$ cat config.mk
export PLATFORM = ihp-sg13g2
export DESIGN_NAME = fetch_stage_flat
export DESIGN_NICKNAME = d
export VERILOG_FILES = /design/src/rtl/fetch_stage_pkg.sv /design/src/rtl/fetch_stage_if.sv /design/src/rtl/fetch_stage_if_id_reg.sv /design/src/rtl/fetch_stage.sv /design/src/flat_wrapper.sv
export SDC_FILE = /design/constraint.sdc
export NUM_CORES = 1
export LEC_CHECK = 0
export ABC_AREA = 1
export BUFFER_PORTS_ARGS = -buffer_cell sg13g2_buf_2
export CORE_MARGIN = 20
export CORE_UTILIZATION = 50
export CTS_BUF_LIST = sg13g2_buf_4 sg13g2_buf_8
export CTS_CLUSTER_DIAMETER = 150
export DETAILED_ROUTE_END_ITERATION = 16
export PLACE_DENSITY = 0.76
export SKIP_LAST_GASP = 1
export SYNTH_ARGS = -nofsm -noshare
export SYNTH_HDL_FRONTEND = slang
export SYNTH_SLANG_ARGS = --single-unit
$ cat constraint.sdc
create_clock -name clk -period 7.4 [get_ports clk]
set_input_delay 0.74 -clock clk [delete_from_list [all_inputs] [get_ports clk]]
set_output_delay 0.74 -clock clk [all_outputs]
set_load 0.02 [all_outputs]
$ cat src/rtl/fetch_stage_pkg.sv
// Shared fetch-stage definitions: reset PC, bubble encoding, fetch FSM states.
package fetch_stage_pkg;

    localparam logic [31:0] RESET_PC = 32'h0000_3000;
    localparam logic [31:0] NOP_WORD = 32'h0000_0000;

    typedef enum logic {
        F_REQ  = 1'b0,
        F_HOLD = 1'b1
    } fState_t;

    function automatic logic [31:0] pcPlus4(input logic [31:0] pc);
        return pc + 32'd4;
    endfunction

endpackage

$ cat src/rtl/fetch_stage_if.sv
// Instruction-memory request/valid bus: level request held until the word returns.
interface fetch_stage_if;

    logic        im_req;
    logic [31:0] im_addr;
    logic        im_rvalid;
    logic [31:0] im_rdata;

    modport master (output im_req, output im_addr, input im_rvalid, input im_rdata);
    modport slave  (input im_req, input im_addr, output im_rvalid, output im_rdata);

endinterface

$ cat src/rtl/fetch_stage_if_id_reg.sv
// IF/ID pipeline register: load a fetched instr, insert a bubble, or hold.
// Registered outputs; hold wins whenever neither load nor bubble is asserted.
module if_id_reg
    import fetch_stage_pkg::*;
#(
    parameter logic [31:0] NOP = NOP_WORD
) (
    input  logic        clk,
    input  logic        reset,
    input  logic        load,
    input  logic        bubble,
    input  logic [31:0] fInstr,
    input  logic [31:0] fPc,
    input  logic [31:0] fPc4,
    output logic [31:0] dInstr,
    output logic [31:0] dPc,
    output logic [31:0] dPc4,
    output logic        dValid
);

    always_ff @(posedge clk or posedge reset) begin
        if (reset) begin
            dInstr <= NOP;
            dPc    <= 32'd0;
            dPc4   <= 32'd0;
            dValid <= 1'b0;
        end else if (load) begin
            dInstr <= fInstr;
            dPc    <= fPc;
            dPc4   <= fPc4;
            dValid <= 1'b1;
        end else if (bubble) begin
            // PC fields keep their last value; only the instr is squashed.
            dInstr <= NOP;
            dValid <= 1'b0;
        end
    end

endmodule

$ cat src/rtl/fetch_stage.sv
// IF stage + IF/ID register for a delay-slot MIPS pipeline over a variable-latency imem.
// One request outstanding; a stalled return is parked in a 1-entry buffer until D accepts it.
module fetch_stage
    import fetch_stage_pkg::*;
#(
    parameter logic [31:0] RESET_PC_P = RESET_PC,
    parameter logic [31:0] NOP_WORD_P = NOP_WORD
) (
    input  logic                 clk,
    input  logic                 reset,
    input  logic                 stall,
    input  logic                 d_jump_taken,
    input  logic [31:0]          d_target,
    fetch_stage_if.master        imBus,
    output logic [31:0]          D_instr,
    output logic [31:0]          D_pc,
    output logic [31:0]          D_pc4,
    output logic                 D_valid
);

    fState_t     state;
    fState_t     stateNext;
    logic [31:0] fPc;
    logic [31:0] fPc4;
    logic [31:0] bufInstr;
    logic [31:0] redirPc;
    logic        redirPend;
    logic [31:0] nextF;
    logic [31:0] fInstr;
    logic [31:0] targetAligned;
    logic        fReady;
    logic        adv;
    logic        takeRedir;
    logic        bubble;

    assign imBus.im_req  = (state == F_REQ);
    assign imBus.im_addr = fPc;

    assign fPc4          = pcPlus4(fPc);
    assign targetAligned = d_target & ~32'h0000_0003;
    assign fReady        = ((state == F_REQ) && imBus.im_rvalid) || (state == F_HOLD);
    assign fInstr        = imBus.im_rvalid ? imBus.im_rdata : bufInstr;
    assign adv           = fReady && !stall;
    assign takeRedir     = D_valid && d_jump_taken && !stall;
    assign bubble        = !stall && !fReady;

    // A pending redirect outranks a fresh one: the delay slot it belongs to is still in F.
    always_comb begin
        nextF = fPc4;
        if (redirPend) begin
            nextF = redirPc;
        end else if (takeRedir) begin
            nextF = targetAligned;
        end
    end

    always_comb begin
        stateNext = state;
        if (adv) begin
            stateNext = F_REQ;
        end else if ((state == F_REQ) && imBus.im_rvalid && stall) begin
            stateNext = F_HOLD;
        end
    end

    always_ff @(posedge clk or posedge reset) begin
        if (reset) begin
            state <= F_REQ;
        end else begin
            state <= stateNext;
        end
    end

    always_ff @(posedge clk or posedge reset) begin
        if (reset) begin
            fPc       <= RESET_PC_P;
            bufInstr  <= 32'd0;
            redirPend <= 1'b0;
            redirPc   <= 32'd0;
        end else begin
            if (adv) begin
                fPc       <= nextF;
                redirPend <= 1'b0;
            end else if (takeRedir) begin
                // Jump leaves D before its delay slot arrived; remember where to go after it.
                redirPend <= 1'b1;
                redirPc   <= targetAligned;
            end
            if ((state == F_REQ) && imBus.im_rvalid && stall) begin
                bufInstr <= imBus.im_rdata;
            end
        end
    end

    if_id_reg #(
        .NOP (NOP_WORD_P)
    ) u_if_id_reg (
        .clk    (clk),
        .reset  (reset),
        .load   (adv),
        .bubble (bubble),
        .fInstr (fInstr),
        .fPc    (fPc),
        .fPc4   (fPc4),
        .dInstr (D_instr),
        .dPc    (D_pc),
        .dPc4   (D_pc4),
        .dValid (D_valid)
    );

endmodule

$ cat src/flat_wrapper.sv
// flat-port wrapper written by rule: the top's interface ports become plain ports
module fetch_stage_flat import fetch_stage_pkg::*;
#(
    parameter logic [31:0] RESET_PC_P = RESET_PC,
    parameter logic [31:0] NOP_WORD_P = NOP_WORD
)
  (clk, reset, stall, d_jump_taken, d_target, D_instr, D_pc, D_pc4, D_valid, imBus_im_req, imBus_im_addr, imBus_im_rvalid, imBus_im_rdata);
  fetch_stage_if imBus_i ();
  input  logic clk;
  input  logic reset;
  input  logic stall;
  input  logic d_jump_taken;
  input  logic [31:0] d_target;
  output logic [31:0] D_instr;
  output logic [31:0] D_pc;
  output logic [31:0] D_pc4;
  output logic D_valid;
  output wire logic [$bits(imBus_i.im_req)-1:0] imBus_im_req;
  output wire logic [$bits(imBus_i.im_addr)-1:0] imBus_im_addr;
  input wire logic [$bits(imBus_i.im_rvalid)-1:0] imBus_im_rvalid;
  input wire logic [$bits(imBus_i.im_rdata)-1:0] imBus_im_rdata;
  assign imBus_im_req = imBus_i.im_req;
  assign imBus_im_addr = imBus_i.im_addr;
  assign imBus_i.im_rvalid = imBus_im_rvalid;
  assign imBus_i.im_rdata = imBus_im_rdata;
  fetch_stage #(.RESET_PC_P(RESET_PC_P), .NOP_WORD_P(NOP_WORD_P)) u_core (.clk(clk), .reset(reset), .stall(stall), .d_jump_taken(d_jump_taken), .d_target(d_target), .imBus(imBus_i), .D_instr(D_instr), .D_pc(D_pc), .D_pc4(D_pc4), .D_valid(D_valid));
endmodule
-- Word level (Yosys, flattened, before mapping)
Index checks and enable logic that the tools add are counted.
- bits of input ports: 69
- output and inout bits: 130
- word-level logic and storage cells: 36
- bits in registers: 193
- reduce and logical (&&, ||, !) cells: 13
- bitwise logic cells: 2
- muxes and demuxes: 11
- $add $sub $neg: 1
- operators with widths (cell ; count):
    two-way mux 32 bit ; 5
    adder 32 x 3 -> 32 bit, second input constant ; 1
    logical AND 1 bit ; 6
    two-way mux 1 bit ; 6
    nonzero test 2 bit ; 3
    zero test 1 bit ; 2
    NOT 1 bit ; 2
    AND reduction 2 bit ; 1
    logical OR 1 bit ; 1

-- Depth between registers and ports, before layout
Gate-level depths: netlist (run 1).
- word-level depth: 7
- mapped depth: 16
- gate-level depth less buffers: 16

-- Modules after synthesis
Synthesis (run 1) repeated with hierarchy kept, for this count alone.
- cells, all modules: 1031
- area, all modules: 16194.5 um^2
- modules (own cells, without submodules) (module ; cells an instance ; area an instance (um^2) ; seq. area each (um^2) ; instances):
    fetch_stage ; 621 ; 8967.7 ; 4604.9 ; 1
    if_id_reg ; 410 ; 7226.8 ; 4751.9 ; 1

-- Least setup slack after synthesis (run 1)
Ideal clock, no wire load.
- path type: flip-flop to flip-flop
- start point: reg u_core.fPc[2] (netlist: u_core.imBus.im_addr[2])
- end point: reg u_core.fPc[30] (netlist: u_core.imBus.im_addr[30])
- setup slack: 4981 ps
- buffers on the path: 0
- cell stages (with the launch flop): 17
- data arrival time: 2298 ps
- required time: 7279 ps
- clock period less this slack: 2419 ps
- library setup time: 121 ps
- path through: dfrbpq_1 > nand2_2 > nor3_2 > nand4_1 > nor3_2 > nand4_1 > nor3_2 > nand4_1 > nor3_2 > nand4_1 > nor3_2 > nand3_1 > nand2_1 > nand2_2 > nand2_1 > nand2_1 > a21oi_2
- longest elaborated chain between the ends: 3
- RTL lines (element ; RTL line ; RTL):
    start, declared ; fetch_stage.sv:23 ; logic [31:0] fPc;
    start signal, assigned ; fetch_stage.sv:82 ; fPc <= nextF;
    adder 32 x 3 -> 32 bit ; fetch_stage_pkg.sv:13 ; return pc + 32'd4;
    two-way mux 32 bit ; fetch_stage.sv:52 ; end else if (takeRedir) begin
    two-way mux 32 bit ; fetch_stage.sv:50 ; if (redirPend) begin
Every way passes these cells.
A chain may end at the register's enable or synchronous reset.

-- Final worst setup path (run 1)
Ends and elaborated chain as after synthesis.

==> impl_results.md, run 1 <==
- Post-synth cell types: 27
- Pin slew with the least headroom to its limit: 0.329 ns
- DIE AREA: 46100 sq um
- Via count: 6679
- Sequential fraction of the synthesis area: 0.601
- Fin Setup TNS: 0 ns
- Setup crit end kind: register
- Final WL: 31000 microns
- DRC Markers: 0
- Critical R2R Launch: u_core.imBus.im_addr[2]
- CP Data Arrival Time: 3.28 ns
- Min Clock Period, post-route: 3.10 ns
- Share of layout cells above drive strength 1: 0.220
- FF+latch area: 9160 sq um
- HPWL after DPL: 24500 microns
- Critical path type: register to register
- Number of clock sinks: 187
- CTS buffer count: 49
- Num tapcells: 0
- GRT Util Overall: 0.0900
- Largest net degree at the start of global routing: 17
- Area occupied by multi-input gates: 5190 sq um
- Area of the core: 29600 sq um
- Final worst-path cycle share: 0.418
- Drt first pass iters: 5
- Status: finished, violations left
- Logic pwr share: 0.181
- Slack of the critical path: 4.30 ns
- Cell area power density: 167 nW/um^2
- Grt ovf: 0
- CTS tree: built
- Slew headroom: 0.869
- Yosys synthesis warning count: 1
- Peak VDD IR: 1.59 mV
- Place WS: 4.31 ns
- Worst-path clk slew: 0.03 ns
- Clock root cell: buf_8
- Critical path required time: 7.58 ns
- Synth-to-layout area growth: 21.2%
- Hold Slack: 0.279 ns
- GP Congestion: 0.532
- I/O pins: 199
- Psw: 0.701 mW
- Register bit count reported by yosys: 187
- Synth top area cells: dfrbpq_1, o21ai_1, mux2_1
- First-pass GRT wire length: 47800 microns
- Clock power frac: 0.248
- Filler cells: 1533
- Maxcap violations: 0
- CTS Hold Bufs: 0
- Final Max Slew Viols: 0
- Critical-path maximum fanout: 7
- Die X: 215 microns
- Synth Area per Inst: 18.2 sq um
- Sequential share of power: 0.571
- Nets: 1199
- Drt via density: 5.89
- DR iter-0 viols: 270
- Top-area cell type share of the netlist area: 0.601
- Port bufs: 190
- Skew final: 0.00588 ns
- Finish-stage setup viols: 0
- WL/cell: 27.3 microns
- RSZ-0062 raised after global routing: no
- Initial Utilization: 0.514
- Max-fanout violation count: 1
- Switching share of power: 0.227
- Peak Freq: 0.323 GHz
- Number of global-route vias before repair: 7131
- Hold Vio Cnt, Final: 0
- Post-cts resize count: 0
- CP max stage cell: nand4_1
- Clk Latency, worst-skew pair: 0.31 ns
- Violated checks: fanout limit
- Hold path startpoint: u_core.imBus.im_addr[13]
- Setup crit start: u_core.imBus.im_addr[2]
- CTS Buffer Depth: 3
- Power Internal: 2.38 mW
- Chip Height: 215 microns
- Post-Syn Area: 15200 sq um
- Synth area leader: dfrbpq_1
- Setup bufs post-CTS: 0
- Row Count: 45
- Initial antenna violation count: 0
- Type of the worst min-delay path: register to register
- Leakage: 816 nW
- Ant diodes: 0
- Worst path most repeated cell: nor3_2
- Startpoint Class: register
- Cells after Synth: 839
- CP Cell Sequence: nand2_2 -> nor3_2 -> nand4_1 -> nor3_2 -> nand4_1 -> nor3_2 -> nand4_1 -> nor3_2 -> nand4_1 -> nor3_2 -> nand3_1 -> nand2_1 -> nand2_2 -> nand2_1 -> nand2_1 -> a21oi_2
- Routed Antenna Nets: 0
- Delay of the slowest cell on the worst path: 0.33 ns
- H-tree Lvls: 5
Yosys cell counts (all sizes together):
cell	instances
nand3	10
nand2b	33
tielo	1
and2	4
inv	74
nor3	6
mux2	58
a221oi	2
o21ai	123
a22oi	21
a21oi	99
buf	60
a21o	4
nand2	83
nand4	5
xnor2	16
dlygate4sd2	1
nor2b	3
dfrbpq	187
xor2	1
nor2	48
through the flow:
| stage | std cells | instance area (sq um) | total power, mW | util |
|---|---|---|---|---|
| 2_1_floorplan | 844 | 15300 | 2.10 | - |
| 3_5_place_dp | 1079 | 17300 | 2.33 | 0.583 |
| 4_1_cts | 1133 | 18500 | 3.10 | 0.623 |
| 6_report | 1133 | 18500 | 3.09 | 0.623 |
| 3_3_place_gp | 1079 | 17300 | 2.32 | 0.583 |
| 5_1_grt | 1133 | 18500 | 3.22 | 0.623 |
critical path: cells and delay by family, from the launching register on:
kind / cells / cell delay (ns)
compound gates: 1 / 0.06
flops: 1 / 0.23
simple gates: 15 / 2.68
kinds of logic (layout without fill, tap and decap cells):
| family | after synthesis | in the layout | share of synthesized area |
|---|---|---|---|
| AO/OA/AOI/OAI | 249 | 249 | 0.153 |
| AND/OR/NAND/NOR | 192 | 192 | 0.102 |
| flip-flops | 187 | 187 | 0.601 |
| buffers and inverters | 135 | 424 | 0.0581 |
| multiplexers | 58 | 58 | 0.0690 |
| XOR/XNOR | 17 | 17 | 0.0162 |
| other | 1 | 6 | 0.000476 |
placed cells by master, fill, tap and decap left out, drive strengths merged:
| cell type | n |
|---|---|
| nand2b | 33 |
| nand3 | 10 |
| xnor2 | 16 |
| nand2 | 83 |
| o21ai | 123 |
| and2 | 4 |
| tielo | 6 |
| dfrbpq | 187 |
| xor2 | 1 |
| nor3 | 6 |
| buf | 345 |
| nor2b | 3 |
| nor2 | 48 |
| a21oi | 99 |
| a21o | 4 |
| a221oi | 2 |
| nand4 | 5 |
| a22oi | 21 |
| inv | 79 |
| mux2 | 58 |
flip-flops by register name, summed over array words and instances, names as in the netlist:
name                       count
u_core.redirPc                30
u_core.state                   1
u_core.bufInstr               32
u_core.u_if_id_reg.dInstr     32
u_core.imBus.im_addr          30
u_core.u_if_id_reg.dPc        30
u_core.u_if_id_reg.dPc4       30
u_core.redirPend               1
u_core.u_if_id_reg.dValid      1
path summary, 6_finish.rpt:
kind / cells after the start / slack (ns) / end
worst max-delay path: 16 / 4.30 / u_core.imBus.im_addr[30]
worst min-delay path: 1 / 0.28 / u_core.u_if_id_reg.dPc[13]
worst max register to register: 16 / 4.30 / u_core.imBus.im_addr[30]
worst min register to register: 1 / 0.28 / u_core.u_if_id_reg.dPc[13]
max in group asynchronous: 8 / 5.39 / u_core.u_if_id_reg.dPc[24]
min in group asynchronous: 2 / 0.75 / u_core.u_if_id_reg.dPc[4]
power by group through the flow:
| stage | logic (mW) | clock network [mW] | registers, mW |
|---|---|---|---|
| floorplan | 0.242 | 0 | 1.86 |
| global placement | 0.552 | 0 | 1.77 |
| detailed placement | 0.562 | 0 | 1.77 |
| CTS | 0.566 | 0.775 | 1.76 |
| global route | 0.616 | 0.820 | 1.78 |
| finish | 0.557 | 0.766 | 1.76 |
layer usage:
metal,track usage,wire [microns]
Metal2,0.224,16600
Metal3,0.144,13800
Metal4,0,543
Metal5,0,0
area by class of cell:
type	count	share of cell area
sequential	187	0.496
inverter	74	0.0219
multi-input combinational	516	0.281
tie	6	0.00236
timing repair buffer	296	0.135
clock buffer	49	0.0626
clock inverter	5	0.00147
(Power assumes the default switching activity.)
==> inputs of run 2 (changes only) <==
PLACE_DENSITY = 0.79   (was 0.76)
clock period = 2.7 ns   (was 7.4 ns; I/O delays follow)
==> impl_results.md, run 2 (synthesis results as in run 1) <==
- Cell area power density: 457 nW/um^2 (was 167 nW/um^2)
- HPWL after DPL: 25600 microns (was 24500 microns)
- Num tapcells: 0 (unchanged)
- Area of the core: 29600 sq um (unchanged)
- H-tree Lvls: 5 (unchanged)
- Largest registers: u_core.bufInstr x32, u_core.u_if_id_reg.dInstr x32 (unchanged)
- Final Max Slew Viols: 0 (unchanged)
- Port bufs: 190 (unchanged)
- Die X: 215 microns (unchanged)
- CTS Hold Bufs: 0 (unchanged)
- Share of layout cells above drive strength 1: 0.224 (was 0.220)
- Number of global-route vias before repair: 7102 (was 7131)
- Peak Freq: 0.394 GHz (was 0.323 GHz)
- Drt via density: 6.00 (was 5.89)
- Hold Slack: 0.163 ns (was 0.279 ns)
- Number of clock sinks: 187 (unchanged)
- Status: finished, violations left (unchanged)
- Leakage: 819 nW (was 816 nW)
- WP buf/inv: 5 (was 0)
- Worst path most repeated cell: nor3_2 (unchanged)
- Critical path required time: 2.88 ns (was 7.58 ns)
- Power Total: 8.49 mW (was 3.09 mW)
- Synth-to-layout area growth: 22.0% (was 21.2%)
- WL/cell: 28.2 microns (was 27.3 microns)
- Chip Height: 215 microns (unchanged)
- I/O pins: 199 (unchanged)
- Initial antenna violation count: 0 (unchanged)
- Min Clock Period, post-route: 2.54 ns (was 3.10 ns)
- CP max stage cell: dfrbpq_1 (was nand4_1)
- Via count: 6876 (was 6679)
- CP Cell Sequence: nand2_2 -> nor3_2 -> nand4_1 -> buf_2 -> nor3_2 -> nand4_1 -> buf_2 -> nor3_2 -> nand4_1 -> nor3_2 -> nand4_1 -> buf_2 -> nor3_2 -> buf_8 -> nand3_1 -> buf_1 -> nand2_2 -> nand2_1 -> nand2_1 -> a21oi_2 (was nand2_2 -> nor3_2 -> nand4_1 -> nor3_2 -> nand4_1 -> nor3_2 -> nand4_1 -> nor3_2 -> nand4_1 -> nor3_2 -> nand3_1 -> nand2_1 -> nand2_2 -> nand2_1 -> nand2_1 -> a21oi_2)
- Maxcap violations: 0 (unchanged)
- Hold Vio Cnt, Final: 0 (unchanged)
- Nets: 1212 (was 1199)
- GRT Util Overall: 0.0926 (was 0.0900)
- Max-fanout violation count: 1 (unchanged)
- Largest net degree at the start of global routing: 17 (unchanged)
- Peak VDD IR: 6.80 mV (was 1.59 mV)
- Critical-path maximum fanout: 7 (unchanged)
- Slack of the critical path: 0.163 ns (was 4.30 ns)
- Slew headroom: 0.880 (was 0.869)
- Place WS: -0.00746 ns (was 4.31 ns)
- Finish-stage setup viols: 0 (unchanged)
- Family with the most delay on the worst path: simple AND/OR/NAND/NOR gates (unchanged)
- Final WL: 32300 microns (was 31000 microns)
- Ant diodes: 0 (unchanged)
- Startpoint Class: register (unchanged)
- Grt ovf: 0 (unchanged)
- Commonest cells after routing, fill and taps aside: buf_2, dfrbpq_1, o21ai_1, buf_1, a21oi_1 (unchanged)
- Row Count: 45 (unchanged)
- RSZ-0062 raised after global routing: no (unchanged)
- Most common cell after layout, fill and taps aside: buf_2 (unchanged)
- First-pass GRT wire length: 49100 microns (was 47800 microns)
- Initial Utilization: 0.514 (unchanged)
- Drt first pass iters: 4 (was 5)
- Clk Latency, worst-skew pair: 0.30 ns (was 0.31 ns)
- Critical path type: register to register (unchanged)
- Violated checks: fanout limit (unchanged)
- Final worst-path cycle share: 0.940 (was 0.418)
- Skew final: 0.00609 ns (was 0.00588 ns)
- CP Data Arrival Time: 2.72 ns (was 3.28 ns)
- Delay of the slowest cell on the worst path: 0.22 ns (was 0.33 ns)
- CTS tree: built (unchanged)
- Routed Antenna Nets: 0 (unchanged)
- CTS Buffer Depth: 3 (unchanged)
- Pin slew with the least headroom to its limit: 0.301 ns (was 0.329 ns)
- DRC Markers: 0 (unchanged)
- Setup crit end kind: register (unchanged)
- DR iter-0 viols: 305 (was 270)
- DIE AREA: 46100 sq um (unchanged)
- CTS buffer count: 49 (unchanged)
- GP Congestion: 0.531 (was 0.532)
- Worst-path clk slew: 0.03 ns (about the same)
- Type of the worst min-delay path: input pin to register (was register to register)
- Clock root cell: buf_8 (unchanged)
run 2: cell types whose count changed in the layout (fill, tap and decap cells not counted):
cell,delta
buf_2,+5
inv_2,+1
dfrbpq_1,-1
dfrbpq_2,+1
inv_1,-1
buf_8,+1
buf_1,+7
run 2: worst paths after layout:
check	start	endpoint	slack, ns	depth (start not counted)
worst max-delay path	u_core.imBus.im_addr[3]	u_core.imBus.im_addr[30]	0.16	20
worst min-delay path	d_target[25]	u_core.redirPc[25]	0.16	3
worst max register to register	u_core.imBus.im_addr[3]	u_core.imBus.im_addr[30]	0.16	20
worst min register to register	u_core.imBus.im_addr[13]	u_core.u_if_id_reg.dPc[13]	0.27	1
max in group asynchronous	reset	u_core.u_if_id_reg.dPc4[31]	1.70	5
min in group asynchronous	reset	u_core.u_if_id_reg.dPc[2]	0.24	2
run 2: metal layers:
layer	global-route usage	routed length, microns	vias to the layer above
Metal1	-	-	3569
Metal2	0.233	17400	3193
Metal3	0.147	14300	114
Metal4	0	674	0
Metal5	0	0	-
run 2: metrics by stage:
stage | utilization | instance area (sq um) | instances | TNS (ns)
6_report | 0.627 | 18600 | 1146 | 0
5_1_grt | 0.627 | 18600 | 1146 | 0
4_1_cts | 0.625 | 18500 | 1136 | 0
3_5_place_dp | 0.584 | 17300 | 1081 | -0.0141
3_3_place_gp | 0.584 | 17300 | 1081 | 0
2_1_floorplan | - | 15300 | 844 | 0
run 2: final cells by class:
cell class / instances / area (sq um)
flip-flops and latches: 187 / 9160
inverters: 74 / 406
multi-input cells: 516 / 5190
clock inverters: 5 / 27.2
tie cells: 6 / 43.5
repair buffers: 309 / 2610
clock buffers: 49 / 1160
fillers: 1494 / 11000
run 2: worst register-to-register path, stage by stage (launching register included):
cell	delay (ns)
dfrbpq_1	0.22
nand2_2	0.10
nor3_2	0.12
nand4_1	0.12
buf_2	0.11
nor3_2	0.16
nand4_1	0.13
buf_2	0.12
nor3_2	0.12
nand4_1	0.21
nor3_2	0.17
nand4_1	0.14
buf_2	0.11
nor3_2	0.11
buf_8	0.11
nand3_1	0.09
buf_1	0.10
nand2_2	0.04
nand2_1	0.05
nand2_1	0.05
a21oi_2	0.05
run 2: where the power goes:
group / internal (mW) / switching, mW / total, mW
Combinational: 0.631 / 0.910 / 1.54
Clock: 1.33 / 0.778 / 2.11
Sequential: 4.57 / 0.265 / 4.84
run 2: repair_timing:
item | CTS | global route
cloned | 0 | 0
pin swaps | 1 | 7
setup buffers | 1 | 10
resized for setup | 0 | 1
setup endpoints to repair | 4 | 9
==> inputs of run 3 (changes only) <==
CORE_MARGIN = default   (was 20)
==> impl_results.md, run 3 (synthesis results as in run 1) <==
- Status: finished, violations left (unchanged)
- Violated checks: fanout limit (unchanged)
- Hold Vio Cnt, Final: 0 (unchanged)
- Routed Antenna Nets: 0 (unchanged)
- Placement Cell Area: 17300 sq um (about the same)
- Maxcap violations: 0 (unchanged)
- Slew headroom: 0.881 (was 0.880)
- CP Cell Sequence: nand2_2 -> nor3_2 -> nand4_1 -> nor3_2 -> nand4_1 -> buf_2 -> nor3_2 -> nand4_1 -> buf_2 -> nor3_2 -> nand4_1 -> buf_4 -> nor3_2 -> buf_8 -> nand3_1 -> nand2_1 -> nand2_2 -> nand2_1 -> nand2_1 -> a21oi_2 (was nand2_2 -> nor3_2 -> nand4_1 -> buf_2 -> nor3_2 -> nand4_1 -> buf_2 -> nor3_2 -> nand4_1 -> nor3_2 -> nand4_1 -> buf_2 -> nor3_2 -> buf_8 -> nand3_1 -> buf_1 -> nand2_2 -> nand2_1 -> nand2_1 -> a21oi_2)
- Metal3 Track Usage GR: 0.146 (was 0.147)
- Clock root cell: buf_8 (unchanged)
- CTS Buffer Depth: 3 (unchanged)
- Worst-path clk slew: 0.03 ns (about the same)
- DIE AREA: 43900 sq um (was 46100 sq um)
- Critical R2R Launch: u_core.imBus.im_addr[3] (unchanged)
- Final Max Slew Viols: 0 (unchanged)
- Max-fanout violation count: 1 (unchanged)
- Num tapcells: 0 (unchanged)
- Share of layout cells above drive strength 1: 0.226 (was 0.224)
- Nets: 1210 (was 1212)
- DP Cell Count: 1080 (was 1081)
- HPWL after DPL: 24400 microns (was 25600 microns)
- Critical path required time: 2.88 ns (about the same)
- First-pass GRT wire length: 48200 microns (was 49100 microns)
- Area of the core: 29600 sq um (unchanged)
- CTS buffer count: 49 (unchanged)
- Final worst-path cycle share: 0.948 (was 0.940)
- Critical path type: register to register (unchanged)
- CTS Hold Bufs: 0 (unchanged)
- Type of the worst min-delay path: input pin to register (unchanged)
- Initial antenna violation count: 0 (unchanged)
- H-tree Lvls: 5 (unchanged)
- Worst Hold Path Cells: 3 (unchanged)
- Critical-path maximum fanout: 7 (unchanged)
- Pin slew with the least headroom to its limit: 0.298 ns (was 0.301 ns)
- Reg2reg path depth: 20 (unchanged)
- Leakage: 809 nW (was 819 nW)
- Initial Utilization: 0.514 (unchanged)
- Grt ovf: 0 (unchanged)
- Cell area power density: 456 nW/um^2 (was 457 nW/um^2)
- CP max stage cell: dfrbpq_2 (was dfrbpq_1)
- Final WL: 31100 microns (was 32300 microns)
- Drt first pass iters: 4 (unchanged)
- CTS tree: built (unchanged)
- WL/cell: 27.1 microns (was 28.2 microns)
- Number of global-route vias before repair: 7163 (was 7102)
- GRT Util Overall: 0.0929 (was 0.0926)
- Synth-to-layout area growth: 22.0% (about the same)
- Power Total: 8.47 mW (was 8.49 mW)
- Filler cells: 1536 (was 1494)
- Clk Latency, worst-skew pair: 0.30 ns (about the same)
- Largest registers: u_core.bufInstr x32, u_core.u_if_id_reg.dInstr x32 (unchanged)
- DR iter-0 viols: 403 (was 305)
- Peak Freq: 0.391 GHz (was 0.394 GHz)
- Hold Slack: 0.156 ns (was 0.163 ns)
- Via count: 6824 (was 6876)
- Grt Metal2 use: 0.235 (was 0.233)
- Startpoint Class: register (unchanged)
- Flop2flop setup slack: 0.14 ns (was 0.16 ns)
- Peak VDD IR: 6.59 mV (was 6.80 mV)
- Hold EP: u_core.redirPc[15] (was u_core.redirPc[25])
- DRC Markers: 0 (unchanged)
- Min Clock Period, post-route: 2.56 ns (was 2.54 ns)
- GP Congestion: 0.542 (was 0.531)
- Hold path startpoint: d_target[15] (was d_target[25])
- Skew final: 0.00962 ns (was 0.00609 ns)
- CP Data Arrival Time: 2.74 ns (was 2.72 ns)
- Largest net degree at the start of global routing: 17 (unchanged)
- Non-Filler Instances: 1144 (was 1146)
- Grt Metal4 use: 0.000801 (was 0)
- Commonest cells after routing, fill and taps aside: buf_2, dfrbpq_1, o21ai_1, buf_1, a21oi_1 (unchanged)
- Busiest layer in global routing: Metal2 (unchanged)
- I/O pins: 199 (unchanged)
- Setup crit end kind: register (unchanged)
- Die X: 210 microns (was 215 microns)
- Finish-stage setup viols: 0 (unchanged)
- Drt via density: 5.97 (was 6.00)
- Delay of the slowest cell on the worst path: 0.21 ns (was 0.22 ns)
- Row Count: 45 (unchanged)
- Layout Cell Area excl Fill: 18600 sq um (about the same)
- Worst R2R End: u_core.imBus.im_addr[30] (unchanged)
- Ant diodes: 0 (unchanged)
- Number of clock sinks: 187 (unchanged)
- Port bufs: 190 (unchanged)
- Worst path most repeated cell: nor3_2 (unchanged)
- Chip Height: 210 microns (was 215 microns)
- Most common cell after layout, fill and taps aside: buf_2 (unchanged)
- Fin Setup TNS: 0 ns (unchanged)
==> run 3: per-stage QoR <==
step,util,setup slack (ns)
floorplan,-,0.281
global placement,0.584,0.111
detailed placement,0.584,0.0114
CTS,0.625,0.0676
global route,0.627,-0.0130
finish,0.627,0.140
==> run 3: power breakdown <==
group	internal, mW	total (mW)	switching [mW]
Sequential	4.57	4.84	0.267
Clock	1.33	2.10	0.769
Combinational	0.631	1.53	0.896
Total	6.54	8.47	1.93
==> run 3: worst max-delay path, delay by kind of cell, from the launching register on <==
kind / cells / cell delay, ns
and+or+nand+nor: 15 / 1.68
buffers and inverters: 4 / 0.46
DFF: 1 / 0.21
AOI/OAI and AO/OA: 1 / 0.06
==> run 3: final cells by class <==
| class | count | area (sq um) | share of cell area |
|---|---|---|---|
| Clock inverter | 5 | 27.2 | 0.00146 |
| Timing Repair Buffer | 307 | 2600 | 0.140 |
| Sequential cell | 187 | 9160 | 0.493 |
| Inverter | 74 | 406 | 0.0219 |
| Clock buffer | 49 | 1160 | 0.0622 |
| Tie cell | 6 | 43.5 | 0.00234 |
| Multi-Input combinational cell | 516 | 5190 | 0.279 |
==> run 3: metal layers <==
metal	up-vias	part of all wire	wire [microns]
Metal1	3572	-	-
Metal2	3179	0.55	17100
Metal3	73	0.43	13500
Metal4	0	0.016	501
Metal5	-	0	0
==> run 3: timing repair <==
| action | in CTS | in global routing |
|---|---|---|
| setup buffers | 1 | 9 |
| cloned | 0 | 0 |
| setup endpoints to repair | 3 | 11 |
| resized for setup | 0 | 2 |
| pin swaps | 1 | 7 |
==> run 3: worst max-delay path by stage <==
stage | start | to | depth (start not counted)
after global routing | u_core.imBus.im_addr[3] | u_core.imBus.im_addr[30] | 20
after floorplan | u_core.imBus.im_addr[2] | u_core.imBus.im_addr[30] | 16
after global placement | u_core.imBus.im_addr[2] | u_core.imBus.im_addr[31] | 15
after detailed placement | u_core.imBus.im_addr[3] | u_core.imBus.im_addr[30] | 16
after CTS | u_core.imBus.im_addr[3] | u_core.imBus.im_addr[30] | 17
final | u_core.imBus.im_addr[3] | u_core.imBus.im_addr[30] | 20
